[config.mk]
export PLATFORM = asap7
export DESIGN_NAME = rx_pause_ctrl
export DESIGN_NICKNAME = d
export VERILOG_FILES = /design/src/rtl/eth_pkg.sv /design/src/rtl/pause_quanta_timer.sv /design/src/rtl/rx_pause_ctrl.sv
export SDC_FILE = /design/constraint.sdc
export NUM_CORES = 1
export LEC_CHECK = 0
export ABC_AREA = 0
export BUFFER_PORTS_ARGS = -buffer_cell BUFx2_ASAP7_75t_R
export CAP_MARGIN = 10
export CELL_PAD_IN_SITES_DETAIL_PLACEMENT = 1
export CELL_PAD_IN_SITES_GLOBAL_PLACEMENT = 1
export CORE_ASPECT_RATIO = 1.1
export CORE_UTILIZATION = 35
export CORNER = BC
export DETAILED_ROUTE_END_ITERATION = 16
export PLACE_DENSITY = 0.65
export SKIP_CTS_REPAIR_TIMING = 1
export SYNTH_ARGS = -nofsm -noshare
export SYNTH_HDL_FRONTEND = slang
export SYNTH_HIERARCHICAL = 1
export SYNTH_MINIMUM_KEEP_SIZE = 0
export SYNTH_SLANG_ARGS = --single-unit
[constraint.sdc]
# times in ps, capacitances in fF
create_clock -name rgmii_mac_rx_clk -period 330 [get_ports rgmii_mac_rx_clk]
set_clock_uncertainty 15 [all_clocks]
set_input_delay 33 -clock rgmii_mac_rx_clk [delete_from_list [all_inputs] [get_ports rgmii_mac_rx_clk]]
set_output_delay 33 -clock rgmii_mac_rx_clk [all_outputs]
set_load 2 [all_outputs]
[src/rtl/eth_pkg.sv]
// Ethernet MAC Control constants and the rx PAUSE parser state type.
package eth_pkg;

  localparam logic [47:0] PAUSE_MCAST_DA        = 48'h0180C2000001;
  localparam logic [15:0] ETHERTYPE_MAC_CTRL    = 16'h8808;
  localparam logic [15:0] OPCODE_PAUSE          = 16'h0001;
  localparam int unsigned PAUSE_QUANTA_CYC_GMII = 64;
  localparam int unsigned PAUSE_QUANTA_CYC_MII  = 128;

  typedef enum logic [1:0] {IDLE, PARSE, DROP} rx_pause_state_e;

  // Byte idx of a MAC address in wire order (idx 0 is the most significant byte).
  function automatic logic [7:0] mac_byte(input logic [47:0] mac, input logic [2:0] idx);
    logic [7:0] b;
    case (idx)
      3'd0:    b = mac[47:40];
      3'd1:    b = mac[39:32];
      3'd2:    b = mac[31:24];
      3'd3:    b = mac[23:16];
      3'd4:    b = mac[15:8];
      3'd5:    b = mac[7:0];
      default: b = 8'h00;
    endcase
    return b;
  endfunction

endpackage

[src/rtl/pause_quanta_timer.sv]
// Pause quanta down-counter: one quantum is 512 bit times, paced by a cycle subcounter.
module pause_quanta_timer
  import eth_pkg::*;
#(
  parameter int unsigned QUANTA_WIDTH = 16
) (
  input  logic                    rgmii_mac_rx_clk,
  input  logic                    reset_n,
  input  logic                    mii_sel,
  input  logic                    load,
  input  logic [QUANTA_WIDTH-1:0] load_quanta,
  output logic [QUANTA_WIDTH-1:0] quanta,
  output logic                    active
);

  logic [QUANTA_WIDTH-1:0] quanta_q, quanta_d;
  logic [6:0]              sub_q, sub_d;
  logic [6:0]              terminal;

  // Nibble mode moves 4 bits per clock, so a quantum takes twice the cycles.
  assign terminal = mii_sel ? 7'(PAUSE_QUANTA_CYC_MII - 1) : 7'(PAUSE_QUANTA_CYC_GMII - 1);

  // Next-state: a load overrides any decrement due in the same cycle.
  always_comb begin
    quanta_d = quanta_q;
    sub_d    = sub_q;
    if (load) begin
      quanta_d = load_quanta;
      sub_d    = 7'd0;
    end else if (quanta_q != '0) begin
      // >= rather than == so a mode switch mid-quantum cannot overshoot.
      if (sub_q >= terminal) begin
        sub_d    = 7'd0;
        quanta_d = quanta_q - QUANTA_WIDTH'(1);
      end else begin
        sub_d = sub_q + 7'd1;
      end
    end
  end

  // Timer state registers.
  always_ff @(posedge rgmii_mac_rx_clk) begin
    if (!reset_n) begin
      quanta_q <= '0;
      sub_q    <= 7'd0;
    end else begin
      quanta_q <= quanta_d;
      sub_q    <= sub_d;
    end
  end

  assign quanta = quanta_q;
  assign active = (quanta_q != '0);

endmodule

[src/rtl/rx_pause_ctrl.sv]
// Passive rx-stream monitor: detects 802.3x PAUSE frames and drives the pause timer.
module rx_pause_ctrl
  import eth_pkg::*;
#(
  parameter logic [47:0] STATION_MAC  = 48'h0000_0000_0000,
  parameter int unsigned CNT_WIDTH    = 16,
  parameter int unsigned QUANTA_WIDTH = 16
) (
  input  logic                    rgmii_mac_rx_clk,
  input  logic                    reset_n,
  input  logic [7:0]              s_axis_tdata,
  input  logic                    s_axis_tvalid,
  input  logic                    s_axis_tlast,
  input  logic                    s_axis_tuser,
  input  logic                    s_axis_trdy,
  input  logic                    mii_sel,
  output logic                    rx_pause,
  output logic [QUANTA_WIDTH-1:0] pause_quanta,
  output logic                    pause_frame_pulse,
  output logic [CNT_WIDTH-1:0]    pause_frame_cnt,
  output logic [CNT_WIDTH-1:0]    ctrl_err_cnt
);

  localparam logic UNI_EN = (STATION_MAC != 48'h0);

  rx_pause_state_e         state_q, state_d;
  logic [4:0]              idx_q, idx_d;
  logic                    mcast_ok_q, mcast_ok_d, uni_ok_q, uni_ok_d;
  logic [QUANTA_WIDTH-1:0] pt_q, pt_d;
  logic [CNT_WIDTH-1:0]    pcnt_q, ecnt_q;
  logic                    pulse_q;
  logic                    beat, byte_ok, mcast_hit, uni_hit, accept, ctrl_err;

  assign beat = s_axis_tvalid && s_axis_trdy;

  // Compare the current byte with what a PAUSE frame carries at this index.
  always_comb begin
    mcast_hit = 1'b0;
    uni_hit   = 1'b0;
    byte_ok   = 1'b1;
    case (idx_q)
      5'd0, 5'd1, 5'd2, 5'd3, 5'd4, 5'd5: begin
        // Both DA candidates are tracked; only when both have failed is it a mismatch.
        mcast_hit = ((idx_q == 5'd0) || mcast_ok_q) &&
                    (s_axis_tdata == mac_byte(PAUSE_MCAST_DA, idx_q[2:0]));
        uni_hit   = (((idx_q == 5'd0) && UNI_EN) || uni_ok_q) &&
                    (s_axis_tdata == mac_byte(STATION_MAC, idx_q[2:0]));
        byte_ok   = mcast_hit || uni_hit;
      end
      5'd12:   byte_ok = (s_axis_tdata == ETHERTYPE_MAC_CTRL[15:8]);
      5'd13:   byte_ok = (s_axis_tdata == ETHERTYPE_MAC_CTRL[7:0]);
      5'd14:   byte_ok = (s_axis_tdata == OPCODE_PAUSE[15:8]);
      5'd15:   byte_ok = (s_axis_tdata == OPCODE_PAUSE[7:0]);
      default: byte_ok = 1'b1;
    endcase
  end

  // Parser FSM next-state, frame verdict, and shadow/DA-flag updates.
  always_comb begin
    state_d    = state_q;
    accept     = 1'b0;
    ctrl_err   = 1'b0;
    idx_d      = idx_q;
    mcast_ok_d = mcast_ok_q;
    uni_ok_d   = uni_ok_q;
    pt_d       = pt_q;
    if (beat) begin
      if (s_axis_tlast) begin
        idx_d = 5'd0;
      end else if (idx_q < 5'd18) begin
        idx_d = idx_q + 5'd1;
      end
    end
    case (state_q)
      IDLE, PARSE: begin
        if (beat) begin
          if (idx_q < 5'd6) begin
            mcast_ok_d = mcast_hit;
            uni_ok_d   = uni_hit;
          end
          if (idx_q == 5'd16) pt_d[15:8] = s_axis_tdata;
          if (idx_q == 5'd17) pt_d[7:0]  = s_axis_tdata;
          if (s_axis_tlast) begin
            state_d = IDLE;
            // A frame that already mismatched is not a control frame and is not an error.
            if (byte_ok) begin
              if (!s_axis_tuser && (idx_q >= 5'd17)) accept   = 1'b1;
              else                                    ctrl_err = 1'b1;
            end
          end else if (!byte_ok) begin
            state_d = DROP;
          end else begin
            state_d = PARSE;
          end
        end
      end
      DROP: begin
        if (beat && s_axis_tlast) state_d = IDLE;
      end
      default: state_d = IDLE;
    endcase
  end

  // Parser state, shadow pause_time, statistics and accept pulse.
  always_ff @(posedge rgmii_mac_rx_clk) begin
    if (!reset_n) begin
      state_q    <= IDLE;
      idx_q      <= 5'd0;
      mcast_ok_q <= 1'b0;
      uni_ok_q   <= 1'b0;
      pt_q       <= '0;
      pcnt_q     <= '0;
      ecnt_q     <= '0;
      pulse_q    <= 1'b0;
    end else begin
      state_q    <= state_d;
      idx_q      <= idx_d;
      mcast_ok_q <= mcast_ok_d;
      uni_ok_q   <= uni_ok_d;
      pt_q       <= pt_d;
      pulse_q    <= accept;
      if (accept && !(&pcnt_q))  pcnt_q <= pcnt_q + CNT_WIDTH'(1);
      if (ctrl_err && !(&ecnt_q)) ecnt_q <= ecnt_q + CNT_WIDTH'(1);
    end
  end

  // Load with pt_d so a pause_time LSB arriving on the tlast beat is included.
  pause_quanta_timer #(
    .QUANTA_WIDTH(QUANTA_WIDTH)
  ) u_timer (
    .rgmii_mac_rx_clk(rgmii_mac_rx_clk),
    .reset_n         (reset_n),
    .mii_sel         (mii_sel),
    .load            (accept),
    .load_quanta     (pt_d),
    .quanta          (pause_quanta),
    .active          (rx_pause)
  );

  assign pause_frame_pulse = pulse_q;
  assign pause_frame_cnt   = pcnt_q;
  assign ctrl_err_cnt      = ecnt_q;

endmodule

; ---- Word level (Yosys, flattened, before mapping)
; Index checks and enable logic that the tools add are counted.
[totals]
register_bits = 81
input_bits = 15
output_inout_bits = 50
elab_cells = 105
[op_classes]
n_mux = 32
eq_ne = 23
n_addsub = 5
n_lt_le_gt_ge = 4
n_bitwise = 1
n_reduce_logical = 30
[op_table]
columns = op, n
row1 = two-way mux 16 bit, 5
row2 = "adder 16 x 1 -> 16 bit, second input constant", 2
row3 = two-way mux 8 bit, 4
row4 = AND reduction 16 bit, 2
row5 = case mux 8 bit (3 select lines), 1
row6 = "equality test 5 x 4 -> 1 bit, second input constant", 4
row7 = equality test 8 bit, 2
row8 = nonzero test 16 bit, 1
row9 = "subtractor 16 x 1 -> 16 bit, second input constant", 1
row10 = two-way mux 7 bit, 2
row11 = two-way mux 1 bit, 12
row12 = "equality test 5 x 2 -> 1 bit, second input constant", 2
row13 = "equality test 5 x 3 -> 1 bit, second input constant", 2
row14 = "equality test 5 bit, second input constant", 2
row15 = two-way mux 5 bit, 2
row16 = "equality test 8 x 1 -> 1 bit, second input constant", 1
row17 = "equality test 8 x 4 -> 1 bit, second input constant", 1
row18 = "equality test 8 bit, second input constant", 1
row19 = zero test 8 bit, 1
row20 = two-way mux 2 bit, 4
row21 = "adder 7 x 1 -> 7 bit, second input constant", 1
row22 = greater-or-equal comparator 7 bit, 1
row23 = logical AND 1 bit, 7
row24 = AND reduction 2 bit, 3
row25 = 23 further kinds, 31

; ---- Depth between registers and ports, before layout
[logic_depth]
depth_word = 14
ltp_mapped = 11
ltp_nobuf = 10

; ---- Cells and area by module
; Netlist, hierarchy kept.
[by_module_without_submodules]
columns = mod, cells_per_inst, area_per_inst_um2, instances, seq_area_each_um2
row1 = rx_pause_ctrl, 367, 44.892, 1, 16.913
row2 = pause_quanta_timer, 177, 21.447, 1, 6.707

; ---- Least setup slack after synthesis
; No wires, ideal clock.
[synth_timing]
path_kind = register to register
startpoint = register ecnt_q[0], in the netlist ctrl_err_cnt[0]
endpoint = register ecnt_q[6], in the netlist ctrl_err_cnt[6]
t_arrival_ps = 255.2
path_buffers = 1
path_stages_with_launch = 9
required_ps = 304.9
slack_ps = 49.7
setup_time_ps = 10.1
period_less_slack_ps = 280.3
path_cell_list = DFFHQNx1 OR5x1 OR4x2 OR5x1 NAND3x1 AOI21x1 BUFx6f AO21x1 OA211x2
[synth_between]
elab_chain_len = 3
elab_cells_between_ends = 4
cone_classes = add/sub (1) / reduce/logical (3)
[synth_lines]
columns = item, line
row1 = "start, declared", rx_pause_ctrl.sv:30  ; logic [CNT_WIDTH-1:0] pcnt_q, ecnt_q;
row2 = "start signal, assigned", rx_pause_ctrl.sv:123  ; if (ctrl_err && !(&ecnt_q)) ecnt_q <= ecnt_q + CNT_WIDTH'(1);
row3 = branches (longest 3 deep; another with adder 16 x 1 -> 16 bit), --
; Several ways; the timed one is not identified.
; A chain may end at the register's enable or synchronous reset.

; ---- Worst setup path in the final report
[layout_timing]
startpoint = register ecnt_q[0], in the netlist ctrl_err_cnt[0]
endpoint = register ecnt_q[12], in the netlist ctrl_err_cnt[12]
; Same word-level chain as after synthesis.

==> results_dict.tcl <==
set metrics [dict create \
    nets 615 \
    drt_iter0_drc 137 \
    io_pins 65 \
    dieHeight_um 16.44 \
    place_area_um2 72.21 \
    die_w_um 15.13 \
    area_growth_pct 12.00 \
    slew_headroom 0.6845 \
    layout_worst_path_cycle_share 0.8986 \
    final.setup.tns_ps 0 \
    max_freq_mhz 3372 \
    drive_above_1_share 0.3769 \
    worstPathArrival_ps 323 \
    final_antenna_net_count 0 \
    clkSinkCount 81 \
    synth.area.top_cells "DFFHQNx1, OA21x2, NAND2x1, AND2x2, INVx1" \
    core_um2 187.0 \
    syn_inst 544 \
    gp_congestion 0.5474 \
    syn_avg_cell_area_um2 0.1219 \
    async_flop_share 0 \
    setup.worst_path.start_class "flop" \
    wl_m3_um 679 \
    std_cell_rows 53 \
    via_count 4826 \
    status "finished, final reports clean" \
    die_area_um2 248.7 \
    dr.pass1.iters 3 \
    r2r_cells 7 \
    worstMarginPinSlew_ps 101.0 \
    grt_pass1_wl_mm 2.270 \
    wl_mm 1.416 \
    yosys-top-cells-count "DFFHQNx1, INVx1, NAND2x1" \
    yosysUniqueCellTypes 39 \
    cts_buffer_depth 2 \
    synthFlopType "DFFHQNx1" \
    end_kind "flop" \
    track_usage 0.07021 \
    clk_latency_ps 49 \
    grt_pass1_vias 4831 \
    setup_violations 0 \
    synth_area_um2 66.34 \
    tritoncts.num_buffers 9 \
    fillers 1223 \
    cts_max_level 3 \
    hold_viol_final 0 \
    timing.final.max_slew_violations 0 \
    io_buffers 64 \
    drc 0 \
    powerDensity_mw_per_mm2 8889 \
    start_util 0.3547 \
    synth_seq_cells 81 \
    hold_path.class "in2reg" \
    timing.max_cap.violations 0 \
    dp_hpwl_mm 1.053 \
    wl_m2_um 606 \
    wl_per_cell_um 1.992 \
    synth_top_area_frac 0.3560 \
    rsz0062_at_grt "no" \
    crit_required_ps 357 \
    final_cell_area_um2 74.30 \
    cts_tree "built" \
    synth_area_leader_cell "DFFHQNx1" \
    ys_seq_area_frac 0.3560 \
    overflow 0 \
    grt_max_degree 44 \
    synthesis.nets 559 \
    dr_wl_m4_um 84 \
    critPathMaxFanout 11 \
    fin_crit_ps 296.5 \
    leakage_nw 49.67 \
    critPathKind "reg2reg" \
    multiInputGateArea_um2 36.76 \
    diodes 0 \
    path_clk_slew_ps 21 \
    cts_root_buf "BUFx4" \
    layout.area.seq_um2 23.62 \
    hold_depth 3 \
    irDropWorstVdd_mv 2.641 \
    viasPerCell 6.788 \
    synth_most_common_cell "DFFHQNx1" \
    yosysWarnings 33 \
]
[state kept, by name, summed over array words and instances, names as in the netlist]
signal and flops:
ctrl_err_cnt 16, pause_frame_cnt 16, pt_q 16, u_timer/quanta 16
u_timer/sub_q 7, idx_q 5, state_q 2, mcast_ok_q 1
pause_frame_pulse 1, uni_ok_q 1
[critical path, cell delays in order (launching register included)]
cell      delay [ps]
DFFHQNx1          51
OR5x1             43
OR4x2             42
OR5x1             37
NAND3x1           18
AO21x1            37
OA31x2            29
OA21x2            15
[stage by stage]
step                hold WS, ps  utilization  setup WS (ps)  power (mW)  cells
floorplan                 22.21            -          49.72      0.4073    544
global placement          24.07       0.3862          33.16      0.4171    691
detailed placement        23.86       0.3862          31.11      0.4173    691
CTS                      -4.973       0.3958          32.93      0.6646    707
global route            0.07188       0.3973          23.91      0.6756    711
finish                    1.783       0.3973          33.46      0.6605    711
[power by group]
| part | internal (mW) | total (mW) | leakage, nW | switching, mW |
|---|---|---|---|---|
| Combinational | 0.0142 | 0.0342 | 34.9 | 0.0199 |
| Clock | 0.110 | 0.258 | 1.41 | 0.148 |
| Sequential | 0.368 | 0.369 | 13.4 | 0.000789 |
[logic make-up (layout without fill, tap and decap cells)]
logic type,count (synthesis),after routing,share of synthesized area
AO/OA/AOI/OAI,124,124,0.2101
XOR/XNOR,13,13,0.03143
buffers and inverters,106,167,0.08989
flip-flops,81,81,0.3560
AND/OR/NAND/NOR,220,220,0.3125
[metal layers]
metal | part of all wire | vias up | global-route usage
M1 | - | 1989 | -
M2 | 0.43 | 2617 | 0.1596
M3 | 0.48 | 175 | 0.1402
M4 | 0.059 | 45 | 0.02108
M5 | 0.032 | 0 | 0.02071
M6 | 0 | 0 | 0
M7 | 0 | - | 0
[final timing paths]
check / from / to / slack (ps)
worst min register to register: ctrl_err_cnt[15] / ctrl_err_cnt[15] / 24
worst min-delay path: s_axis_tdata[3] / pt_q[11] / 2
worst max-delay path: ctrl_err_cnt[0] / ctrl_err_cnt[12] / 33
worst max register to register: ctrl_err_cnt[0] / ctrl_err_cnt[12] / 33
[cell type report]
| type | count | share of cell area |
|---|---|---|
| clock buffers | 12 | 0.01864 |
| clock inverters | 4 | 0.005495 |
| inverters | 74 | 0.04356 |
| multi-input cells | 357 | 0.4947 |
| flip-flops and latches | 81 | 0.3179 |
| well taps | 106 | 0.04160 |
| repair buffers | 77 | 0.07810 |
[cells in the final DEF, fill, tap and decap left out, types with 15 or more instances in the layout]
master,count
OA21x2,41
OR3x1,30
BUFx2,68
NAND2x1,42
OR4x1,16
AO21x1,29
DFFHQNx1,81
AND3x1,34
OA211x2,20
AND2x2,39
NOR2x1,15
INVx1,74
Power figures use the tool's default switching activity.
